File: src/rtl/aes_pkg.sv
// Shared AES definitions for the key schedule.
//
// Contents:
//   AES_NUM_ROUNDS  last round-key index for AES-128 (10)
//   AES_RCON_INIT   first round constant (8'h01)
//   ke_state_e      key-expander state encoding (IDLE, EMIT, SUB, COMPUTE)
//   rot_word()      cyclic left rotate of a 32-bit word by one byte
//   xtime()         multiply by x in GF(2^8) modulo x^8+x^4+x^3+x+1
package aes_pkg;

    localparam int         AES_NUM_ROUNDS = 10;
    localparam logic [7:0] AES_RCON_INIT  = 8'h01;

    typedef enum logic [1:0] {
        IDLE    = 2'd0,
        EMIT    = 2'd1,
        SUB     = 2'd2,
        COMPUTE = 2'd3
    } ke_state_e;

    function automatic logic [31:0] rot_word(input logic [31:0] w);
        return {w[23:0], w[31:24]};
    endfunction

    function automatic logic [7:0] xtime(input logic [7:0] b);
        return {b[6:0], 1'b0} ^ (b[7] ? 8'h1b : 8'h00);
    endfunction

endpackage

File: src/rtl/key_round_step.sv
// One AES-128 key-schedule round, purely combinational.
//
// Ports:
//   prevKey  [127:0]  previous round key, [127:96] is w0
//   subWord  [31:0]   SubWord(RotWord(w3)) of prevKey
//   rcon     [7:0]    round constant for this step
//   nextKey  [127:0]  following round key, [127:96] is the first word
module key_round_step (
    input  logic [127:0] prevKey,
    input  logic [31:0]  subWord,
    input  logic [7:0]   rcon,
    output logic [127:0] nextKey
);

    logic [31:0] t;
    logic [31:0] n0, n1, n2, n3;

    // Each new word chains off the one just produced, so the four XORs
    // form a ripple rather than four independent terms.
    always_comb begin
        t  = subWord ^ {rcon, 24'h0};
        n0 = prevKey[127:96] ^ t;
        n1 = prevKey[95:64]  ^ n0;
        n2 = prevKey[63:32]  ^ n1;
        n3 = prevKey[31:0]   ^ n2;
        nextKey = {n0, n1, n2, n3};
    end

endmodule

File: src/rtl/key_expander.sv
// Iterative AES-128 key schedule. Takes a cipher key on start and emits
// round keys 0..NUM_ROUNDS in order on a valid/ready stream. The S-box is
// external: this block drives the word to substitute and uses the reply.
//
// Ports:
//   clk, reset           clock, synchronous active-high reset
//   start, keyIn         new-schedule request (taken only while ready=1)
//   ready                idle, able to accept start
//   roundKey, roundKeyIndex, roundKeyValid, roundKeyReady
//                        round-key stream; a key transfers on the cycle
//                        where roundKeyValid && roundKeyReady, and key and
//                        index stay stable while valid is high and ready low
//   done                 one-cycle pulse after the last key transfers
//   sBoxRequest          word to substitute (zero when not being looked up)
//   sBoxResponse         S-box of sBoxRequest
//
// Build option KEY_EXPANDER_SBOX_REG_EN: registers the S-box reply in an
// extra SUB state ahead of COMPUTE, cutting the combinational path through
// the S-box at the cost of one extra cycle per key.
module key_expander
    import aes_pkg::*;
#(
    parameter int         NUM_ROUNDS = AES_NUM_ROUNDS,
    parameter logic [7:0] RCON_INIT  = AES_RCON_INIT
) (
    input  logic         clk,
    input  logic         reset,
    input  logic         start,
    input  logic [127:0] keyIn,
    output logic         ready,
    output logic [127:0] roundKey,
    output logic [3:0]   roundKeyIndex,
    output logic         roundKeyValid,
    input  logic         roundKeyReady,
    output logic         done,
    output logic [31:0]  sBoxRequest,
    input  logic [31:0]  sBoxResponse
);

    ke_state_e    state_q, state_d;
    logic [127:0] key_q, key_d;
    logic [3:0]   idx_q, idx_d;
    logic [7:0]   rcon_q, rcon_d;
    logic         done_q, done_d;

    logic         handshake;
    logic         last_key;
    logic [31:0]  sub_word;
    logic [127:0] next_key;

    assign handshake = roundKeyValid && roundKeyReady;
    assign last_key  = (idx_q == 4'(NUM_ROUNDS));

`ifdef KEY_EXPANDER_SBOX_REG_EN
    logic [31:0] sub_q;

    always_ff @(posedge clk) begin
        if (reset) begin
            sub_q <= '0;
        end else if (state_q == SUB) begin
            sub_q <= sBoxResponse;
        end
    end

    assign sub_word = sub_q;
`else
    assign sub_word = sBoxResponse;
`endif

    key_round_step u_step (
        .prevKey (key_q),
        .subWord (sub_word),
        .rcon    (rcon_q),
        .nextKey (next_key)
    );

    // State register and datapath registers.
    always_ff @(posedge clk) begin
        if (reset) begin
            state_q <= IDLE;
            key_q   <= '0;
            idx_q   <= '0;
            rcon_q  <= RCON_INIT;
            done_q  <= 1'b0;
        end else begin
            state_q <= state_d;
            key_q   <= key_d;
            idx_q   <= idx_d;
            rcon_q  <= rcon_d;
            done_q  <= done_d;
        end
    end

    // Next-state logic.
    always_comb begin
        state_d = state_q;
        case (state_q)
            IDLE: begin
                if (start) begin
                    state_d = EMIT;
                end
            end
            EMIT: begin
                if (handshake) begin
`ifdef KEY_EXPANDER_SBOX_REG_EN
                    state_d = last_key ? IDLE : SUB;
`else
                    state_d = last_key ? IDLE : COMPUTE;
`endif
                end
            end
            SUB:     state_d = COMPUTE;
            COMPUTE: state_d = EMIT;
            default: state_d = IDLE;
        endcase
    end

    // Datapath next values.
    always_comb begin
        key_d  = key_q;
        idx_d  = idx_q;
        rcon_d = rcon_q;
        done_d = 1'b0;
        case (state_q)
            IDLE: begin
                if (start) begin
                    key_d  = keyIn;
                    idx_d  = '0;
                    rcon_d = RCON_INIT;
                end
            end
            EMIT: begin
                done_d = handshake && last_key;
            end
            COMPUTE: begin
                key_d  = next_key;
                idx_d  = idx_q + 4'd1;
                rcon_d = xtime(rcon_q);
            end
            default: ;
        endcase
    end

    // Outputs decoded from state.
    always_comb begin
        ready         = 1'b0;
        roundKeyValid = 1'b0;
        sBoxRequest   = '0;
        case (state_q)
            IDLE: ready = 1'b1;
            EMIT: roundKeyValid = 1'b1;
`ifdef KEY_EXPANDER_SBOX_REG_EN
            SUB:  sBoxRequest = rot_word(key_q[31:0]);
`else
            COMPUTE: sBoxRequest = rot_word(key_q[31:0]);
`endif
            default: ;
        endcase
    end

    assign roundKey      = key_q;
    assign roundKeyIndex = idx_q;
    assign done          = done_q;

endmodule

File: config.mk
export PLATFORM = asap7
export DESIGN_NAME = key_expander
export DESIGN_NICKNAME = d
export VERILOG_FILES = /design/src/rtl/aes_pkg.sv /design/src/rtl/key_round_step.sv /design/src/rtl/key_expander.sv
export SDC_FILE = /design/constraint.sdc
export NUM_CORES = 1
export LEC_CHECK = 0
export BUFFER_PORTS_ARGS = -buffer_cell BUFx4_ASAP7_75t_R
export CAP_MARGIN = 25
export CORE_AREA = 0.8 0.8 18.1 18.3
export CORNER = BC
export CTS_CLUSTER_DIAMETER = 50
export DETAILED_ROUTE_END_ITERATION = 8
export DIE_AREA = 0 0 18.9 19.1
export GPL_ROUTABILITY_DRIVEN = 0
export PLACE_DENSITY = 0.69
export SLEW_MARGIN = 15
export SYNTH_ARGS = -nofsm -noshare
export SYNTH_HDL_FRONTEND = slang
export SYNTH_SLANG_ARGS = --single-unit
File: constraint.sdc
# times in ps, capacitances in fF
create_clock -name clk -period 250 [get_ports clk]
set_input_delay 50 -clock clk [delete_from_list [all_inputs] [get_ports clk]]
set_output_delay 50 -clock clk [all_outputs]
set_load 1 [all_outputs]
==> results of run 1 <==
==> per-layer routing <==
metal	track usage, %	vias up	wire, µm
M4	4.771	200	397
M7	0	-	0
M6	0	0	0
M5	4.136	2	191
M2	25.16	5642	1353
M3	21.65	726	1645
M1	-	4092	-
==> cell families (layout without fill, tap and decap cells) <==
kind of cell              count (synthesis)  count (layout)  synth area share (%)
DFF                                     143             143                 31.58
and+or+nand+nor                         211             211                 14.33
buffers and inverters                   215             547                 9.407
AOI/OAI and AO/OA                       314             314                 26.83
xor gates and xnor gates                147             147                 17.85
==> registers in the layout, summed over array words and instances (netlist names) <==
register,flops
roundKey,128
rcon_q,8
roundKeyIndex,4
state_q,2
done,1
==> cell usage in the layout, fill, tap and decap left out, types with 30 or more instances in the layout <==
cell type	instances
AO32x1	40
AO221x1	40
OA21x2	152
AND3x1	51
INVx1	136
BUFx4	317
AO21x1	30
XNOR2x2	147
DFFHQNx1	141
AND2x2	80
NOR2x1	41
==> synthesized netlist by cell type <==
cell,number,share of area [%]
NAND2x1,3,0.20
OA22x2,1,0.11
AND2x2,98,6.5
AO21x1,30,2.0
INVx1,137,4.5
BUFx4f,1,0.088
NAND2x2,1,0.11
AND4x1,2,0.15
BUFx2,53,2.9
NOR2x1,42,2.8
BUFx6f,6,0.66
AOI21x1,27,2.4
AO32x1,40,3.5
AND2x4,1,0.11
OR2x6,1,0.13
DFFHQNx1,143,32
AO221x1,40,4.4
OR4x1,2,0.15
OA21x2,152,12
NAND3x2,1,0.22
AOI22x1,24,2.6
BUFx3,18,1.2
OR3x1,8,0.53
AND3x1,52,3.4
XNOR2x2,147,18
==> stage by stage <==
| stage | std cells | util (%) | power [W] | cell area (µm²) |
|---|---|---|---|---|
| finish | 1490 | 59.48 | 0.002965 | 177.6 |
| global route | 1490 | 59.48 | 0.003038 | 177.6 |
| CTS | 1470 | 58.11 | 0.002962 | 173.5 |
| detailed placement | 1434 | 55.70 | 0.001941 | 166.3 |
| global placement | 1434 | 55.70 | 0.001937 | 166.3 |
| floorplan | 1030 | - | 0.001678 | 132.1 |
==> power groups by stage <==
stage | logic, W | registers (W) | clock network, W
2_1_floorplan | 0.000643 | 0.00103 | 0
3_3_place_gp | 0.000894 | 0.00104 | 0
3_5_place_dp | 0.000897 | 0.00104 | 0
4_1_cts | 0.000906 | 0.00102 | 0.00104
5_1_grt | 0.000953 | 0.00102 | 0.00107
6_report | 0.000918 | 0.00102 | 0.00103
==> final cells by class <==
class / count / area [µm²]
Clock buffer: 24 / 5.497
Clock inverter: 7 / 0.8748
Fill cell: 1581 / 121.0
Inverter: 137 / 6.007
Multi-Input combinational cell: 672 / 79.15
Sequential cell: 143 / 41.73
Tap cell: 128 / 3.732
Timing Repair Buffer: 379 / 40.62
==> path summary, 6_finish.rpt <==
kind,slack [ps],startpoint,end
worst min register to register,51,roundKeyIndex[1],roundKeyIndex[1]
worst max-delay path,2,state_q[1],sBoxRequest[17]
worst min-delay path,4,roundKeyReady,done
worst max register to register,25,state_q[0],roundKey[89]
==> timing repair <==
item	CTS	global route
setup buffers	4	14
gates resized for setup	4	41
hold endpoints to repair	0	0
pin swaps	1	5
setup endpoints to repair	33	32
cloned	1	6
==> results.sh, run 1 <==
export IMPL_power_frac_comb_pct=30.9
export IMPL_die_area_um2=361.0
export IMPL_synth_seq_area_share_pct=31.58
export IMPL_num_vias=10660
export IMPL_dp_hpwl_mm=2.471
export IMPL_final_hold_violation_count=0
export IMPL_grt_pass1_wl_mm=5.216
export IMPL_worst_ep_required_time_ps=200
export IMPL_slew_violations=0
export IMPL_slowest_delay_ps=49
export IMPL_end_kind="output pin"
export IMPL_synth_area_um2=132.1
export IMPL_p_switching_w=0.0007863
export IMPL_wl_mm=3.587
export IMPL_worst_ep_arrival_time_ps=198
export IMPL_overflow=0
export IMPL_clk_pin_slew_ps=14
export IMPL_fin_skew_ps=4.419
export IMPL_crit_buf_inv=3
export IMPL_die_height_um=19.10
export IMPL_leakagePower_nw=128.7
export IMPL_ys_ff_latch=143
export IMPL_numPortBuffers=330
export IMPL_cpLargestDelayFamily="buffers and inverters"
export IMPL_grt_pass1_vias=9860
export IMPL_period_needed_ps=248.2
export IMPL_avgSynthCellArea_um2=0.1282
export IMPL_crit_type="register to output pin"
export IMPL_grt_max_degree=55
export IMPL_critical_path_max_fanout=6
export IMPL_h_tree_depth=4
export IMPL_nets=1514
export IMPL_hp_class="primary input to register"
export IMPL_ios=331
export IMPL_switching_share_pct=26.52
export IMPL_setup_tns_ps=0
export IMPL_rsz0062_at_grt="yes"
export IMPL_syn_nets=1194
export IMPL_firstDrtPassIters=4
export IMPL_grt_total_usage_pct=11.37
export IMPL_pwr_density_cell_nw_per_um2=16690
export IMPL_layout_drive_gt1_share_pct=59.99
export IMPL_vias_per_cell=7.156
export IMPL_dp_slack_ps=24.94
export IMPL_dieWidth_um=18.90
export IMPL_worst_slack_ps=1.850
export IMPL_timing_final_crit_share_pct=99.26
export IMPL_path_depth=5
export IMPL_synth_cell_types=25
export IMPL_root_buffer="BUFx4"
export IMPL_rows=64
export IMPL_slew_headroom_pct=55.81
export IMPL_worstSkewPairLatency_ps=63
export IMPL_tightest_slew_ps=141.4
export IMPL_hold_depth=2
export IMPL_drtIter0Drc=309
export IMPL_cts_hold_buf=0
export IMPL_start_util_pct=44.22
export IMPL_syn_inst=1030
export IMPL_holdWs_ps=4.176
export IMPL_setup_worst_path_start_class="register"
export IMPL_slowest_stage="DFFHQNx2"
export IMPL_diodes=0
export IMPL_fmax_mhz=4030
export IMPL_reg2reg_depth=6
export IMPL_p_seq_share_pct=34.3
export IMPL_power_internal_w=0.002179
export IMPL_ant_nets=0
export IMPL_ys_warn_count=1
export IMPL_clkPwrFrac_pct=34.8
export IMPL_cts_max_path_buffers=2
export IMPL_max_cap_violations=0
export IMPL_coreArea_um2=298.6
export IMPL_cts_buffers=17
export IMPL_crit_chain="NOR2x2, BUFx6f, BUFx24, AND2x2, BUFx4"
export IMPL_cts_tree="built"
export IMPL_clock_sink_count=143
export IMPL_ir_drop_uv=6218
export IMPL_setup_violations=0
export IMPL_drc=0
export IMPL_outcome="finished clean"
export IMPL_wl_per_cell_um=2.407
export IMPL_area_growth_pct=34.50
No activity file was read; power rests on OpenSTA's default activity.
==> run 2: changes to the inputs <==
Settings changed: PLACE_DENSITY 0.69 to 0.79.
==> run 2 against run 1 <==
Via count rose by 0.49%. Utilization is 0.32 points lower. Sequential share of layout area rose by 0.13 points. Routed wire length down 3.3%. Largest cell class unchanged.
==> results.sh, run 2 (synthesis gave the netlist of run 1 again) <==
export IMPL_num_vias=10710
export IMPL_hp_class="primary input to register"
export IMPL_outcome="finished clean"
export IMPL_period_needed_ps=247.0
export IMPL_tightest_slew_ps=137.3
export IMPL_pwr_density_cell_nw_per_um2=16260
export IMPL_drtIter0Drc=274
export IMPL_firstDrtPassIters=4
export IMPL_area_growth_pct=33.79
export IMPL_grt_max_degree=79
export IMPL_switching_share_pct=28.14
export IMPL_coreArea_um2=298.6
export IMPL_ir_drop_uv=5162
export IMPL_worst_slack_ps=3.029
export IMPL_clkPwrFrac_pct=32.8
export IMPL_leakagePower_nw=126.9
export IMPL_overflow=0
export IMPL_setup_worst_path_start_class="register"
export IMPL_cts_buffers=17
export IMPL_dp_hpwl_mm=2.453
export IMPL_ant_nets=0
export IMPL_p_seq_share_pct=35.4
export IMPL_cts_max_path_buffers=2
export IMPL_cts_tree="built"
export IMPL_grt_pass1_wl_mm=5.191
export IMPL_vias_per_cell=7.220
export IMPL_rows=64
export IMPL_max_cap_violations=0
export IMPL_setup_violations=0
export IMPL_final_common_cell="BUFx4"
export IMPL_crit_type="register to output pin"
export IMPL_grt_total_usage_pct=11.13
export IMPL_timing_final_crit_share_pct=98.79
export IMPL_power_internal_w=0.002065
export IMPL_dp_slack_ps=27.08
export IMPL_cts_hold_buf=0
export IMPL_fmax_mhz=4049
export IMPL_rsz0062_at_grt="yes"
export IMPL_largest_reg_flops=128
export IMPL_start_util_pct=44.22
export IMPL_root_buffer="BUFx4"
export IMPL_layout_drive_gt1_share_pct=59.81
export IMPL_drc=0
export IMPL_wl_per_cell_um=2.337
export IMPL_numPortBuffers=330
export IMPL_slew_headroom_pct=57.09
export IMPL_p_total_w=0.002873
export IMPL_dieWidth_um=18.90
export IMPL_final_hold_violation_count=0
export IMPL_ios=331
export IMPL_wl_mm=3.468
export IMPL_worst_ep_arrival_time_ps=197
export IMPL_power_frac_comb_pct=31.8
export IMPL_nets=1508
export IMPL_worstSkewPairLatency_ps=63
export IMPL_clock_sink_count=143
export IMPL_slew_violations=0
export IMPL_final_cell_mix="BUFx4 (318), OA21x2 (152), XNOR2x2 (147)"
export IMPL_critical_path_max_fanout=5
export IMPL_diodes=0
export IMPL_die_height_um=19.10
export IMPL_h_tree_depth=4
export IMPL_fin_skew_ps=4.471
export IMPL_worst_ep_required_time_ps=200
export IMPL_end_kind="output pin"
export IMPL_die_area_um2=361.0
export IMPL_fillCellCount=1487
export IMPL_p_switching_w=0.0008085
export IMPL_grt_pass1_vias=10080
export IMPL_clk_pin_slew_ps=15
## run 2: changes by cell type in the layout (fill, tap and decap cells not counted), sizes merged
cell / delta
BUF: -9
CKINVDC: +3
## run 2: routing by layer
metal	track usage, %	wire length [µm]
M2	24.71	1295
M3	21.53	1582
M4	4.879	430
M5	3.266	159
M6	0	0
M7	0	0
## run 2: final timing paths
check,startpoint,end,slack (ps),cells after the start
max reg2reg,state_q[1],roundKey[103],19,7
min reg2reg,roundKey[1],roundKey[1],52,2
max,state_q[1],sBoxRequest[9],3,5
min,roundKeyReady,done,4,2
## run 2: final cells by class
class                   count  area (µm²)  share of cell area [%]
multi-input cells         672       78.97                   44.70
flip-flops and latches    143       41.73                   23.62
repair buffers            373       39.88                   22.57
inverters                 137       6.007                   3.400
clock buffers              21       4.476                   2.534
well taps                 128       3.732                   2.113
clock inverters            10       1.881                   1.065
## run 2: power groups by stage
stage | Sequential [W] | Clock [W] | Combinational (W)
floorplan | 0.00103 | 0 | 0.000643
global route | 0.00102 | 0.000974 | 0.000949
finish | 0.00102 | 0.000942 | 0.000915
CTS | 0.00102 | 0.000949 | 0.000902
detailed placement | 0.00104 | 0 | 0.000893
global placement | 0.00104 | 0 | 0.000888
## run 2: metrics by stage
step | hold slack (ps) | TNS, ps | util, % | cell area (µm²) | instances
after floorplan | 47.68 | 0 | - | 132.1 | 1030
after global placement | 51.00 | 0 | 55.61 | 166.0 | 1434
after detailed placement | 51.60 | 0 | 55.61 | 166.0 | 1434
after CTS | 2.662 | -176.5 | 57.93 | 173.0 | 1470
after global routing | 0.2679 | -66.34 | 59.17 | 176.7 | 1484
final | 3.610 | 0 | 59.17 | 176.7 | 1484
## run 2: timing repair
item	in CTS	in global routing
gates resized for setup	4	35
pin swaps	0	3
endpoints found under the setup margin	33	33
hold endpoints to repair	0	0
gates cloned	0	6
setup buffers	5	9
## run 2: worst max-delay path: stages, from the launching register on
cell      delay [ps]
DFFHQNx2          49
NOR2x2            14
BUFx6f            18
BUFx24            20
AND2x2            15
BUFx4             17
==> run 3: changes to the inputs <==
Settings changed: GPL_TIMING_DRIVEN from default to 0.
==> run 3 against run 2 <==
Sequential share of layout area fell by 0.16 points. Non-clock buffer count is 43 higher. Global-route usage rose by 1.7 points. Fmax up 0.25%. Register-to-register slack about the same. Clock power up 25%. Design area up 0.63%. Cell count increased by 3.0%. Largest cell class unchanged.
==> results.sh, run 3 (synthesis gave the netlist of run 1 again) <==
export IMPL_outcome="finished clean"
export IMPL_diodes=0
export IMPL_wl_m3_mm=1.809
export IMPL_dp_hpwl_mm=3.044
export IMPL_final_hold_violation_count=0
export IMPL_multiInputGateArea_um2=78.19
export IMPL_ir_drop_uv=6561
export IMPL_ant_nets=0
export IMPL_final_common_cell="BUFx4"
export IMPL_route_m4_wl_um=481
export IMPL_numPortBuffers=328
export IMPL_tightest_slew_ps=56.04
export IMPL_drc=0
export IMPL_grt_pass1_wl_mm=5.729
export IMPL_p_seq_share_pct=32.6
export IMPL_setup_tns_ps=0
export IMPL_dieWidth_um=18.90
export IMPL_period_needed_ps=246.4
export IMPL_timing_final_crit_share_pct=98.54
export IMPL_overflow=0
export IMPL_cts_max_path_buffers=2
export IMPL_cts_buffers=17
export IMPL_layout_drive_gt1_share_pct=60.74
export IMPL_switching_share_pct=25.90
export IMPL_wl_per_cell_um=2.559
export IMPL_regArea_um2=41.70
export IMPL_area_growth_pct=34.63
export IMPL_coreArea_um2=298.6
export IMPL_hp_class="primary input to register"
export IMPL_rows=64
export IMPL_start_util_pct=44.22
export IMPL_worstSkewPairLatency_ps=64
export IMPL_postLayoutCellArea_um2=177.8
export IMPL_p_switching_w=0.0008082
export IMPL_fin_skew_ps=4.658
export IMPL_grt_pass1_vias=10490
export IMPL_dpl_cell_area_um2=169.3
export IMPL_die_area_um2=361.0
export IMPL_max_cap_violations=0
export IMPL_leakagePower_nw=127.0
export IMPL_wl_mm=3.913
export IMPL_clock_sink_count=143
export IMPL_vias_per_cell=7.313
export IMPL_final_cell_mix="BUFx4 (327), OA21x2 (152), XNOR2x2 (147)"
export IMPL_largest_reg_flops=128
export IMPL_cts_tree="built"
export IMPL_power_internal_w=0.002312
export IMPL_worst_ep_arrival_time_ps=196
export IMPL_setup_violations=0
export IMPL_ios=331
export IMPL_end_kind="output pin"
export IMPL_clk_pin_slew_ps=14
export IMPL_num_vias=11180
export IMPL_pwr_density_cell_nw_per_um2=17550
export IMPL_power_frac_comb_pct=29.7
export IMPL_slew_violations=0
export IMPL_fillCellCount=1536
export IMPL_grt_max_degree=17
export IMPL_grt_total_usage_pct=12.83
export IMPL_clkPwrFrac_pct=37.7
export IMPL_firstDrtPassIters=4
export IMPL_critical_path_max_fanout=5
export IMPL_nets=1552
export IMPL_wl_m2_mm=1.436
export IMPL_rsz0062_at_grt="yes"
export IMPL_fmax_mhz=4059
export IMPL_die_height_um=19.10
export IMPL_crit_type="register to output pin"
export IMPL_worst_ep_required_time_ps=200
export IMPL_slew_headroom_pct=82.49
export IMPL_drtIter0Drc=232
export IMPL_root_buffer="BUFx4"
export IMPL_h_tree_depth=4
export IMPL_setup_worst_path_start_class="register"
-- run 3: changes by cell type in the layout (fill, tap and decap cells not counted), moves of 2 or more --
| cell | previous run | this run |
|---|---|---|
| INVx5 | 4 | 0 |
| INVx3 | 1 | 3 |
| CKINVDCx5p33 | 4 | 0 |
| AND2x4 | 16 | 3 |
| BUFx16f | 5 | 0 |
| BUFx4f | 15 | 5 |
| BUFx2 | 0 | 51 |
| BUFx3 | 26 | 29 |
| BUFx24 | 3 | 7 |
| DFFHQNx2 | 2 | 0 |
| DFFHQNx1 | 141 | 143 |
| BUFx4 | 318 | 327 |
| AND2x2 | 82 | 96 |
-- run 3: area by class of cell --
| type | count | share of cell area [%] |
|---|---|---|
| multi-input cells | 673 | 43.98 |
| flip-flops and latches | 143 | 23.46 |
| repair buffers | 341 | 19.49 |
| clock buffers | 27 | 3.764 |
| plain buffers | 75 | 3.584 |
| inverters | 137 | 3.371 |
| well taps | 128 | 2.100 |
| clock inverters | 5 | 0.2542 |
-- run 3: critical path: stages (launching register included) --
cell	delay, ps
DFFHQNx1	40
BUFx6f	16
NOR2x2	17
BUFx3	23
AND2x2	15
BUFx4	18
-- run 3: per-layer routing --
metal,share of wire (%),track usage (%),vias to the layer above
M5,4.8,4.011,0
M7,0,0,-
M4,12,5.158,203
M1,-,-,4170
M2,37,28.27,5934
M6,0,0,0
M3,46,25.16,875
-- run 3: path summary, 6_finish.rpt --
path | start | end | slack (ps) | cells past startpoint
min reg2reg | roundKeyIndex[1] | roundKeyIndex[1] | 52 | 2
max reg2reg | state_q[1] | roundKey[3] | 18 | 10
max | state_q[1] | sBoxRequest[15] | 4 | 5
min | roundKeyReady | done | 3 | 2
-- run 3: stage by stage --
stage                     utilization, %  setup slack (ps)  power (W)  hold slack [ps]  cells
after detailed placement           56.68           -0.4433   0.001961            50.21   1486
final                              59.54             3.647   0.003120            3.316   1529
after global placement             56.68            -1.060   0.001954            49.34   1486
after global routing               59.54            -3.160   0.003184            1.242   1529
after floorplan                        -             47.57   0.001678            47.68   1030
after CTS                          59.38           -0.5023   0.003120            2.098   1525
-- run 3: repair_timing --
item	4_1_cts	5_1_grt
setup buffers	8	4
hold buffers	0	0
pin swaps	1	1
resized for setup	11	5
setup endpoints to repair	32	33
cloned	0	2
-- run 3: power groups by stage --
stage | Combinational, W | Clock, W | Sequential [W]
floorplan | 0.000643 | 0 | 0.00103
global placement | 0.000914 | 0 | 0.00104
detailed placement | 0.000919 | 0 | 0.00104
CTS | 0.000927 | 0.00118 | 0.00102
global route | 0.000960 | 0.00120 | 0.00102
finish | 0.000928 | 0.00118 | 0.00102
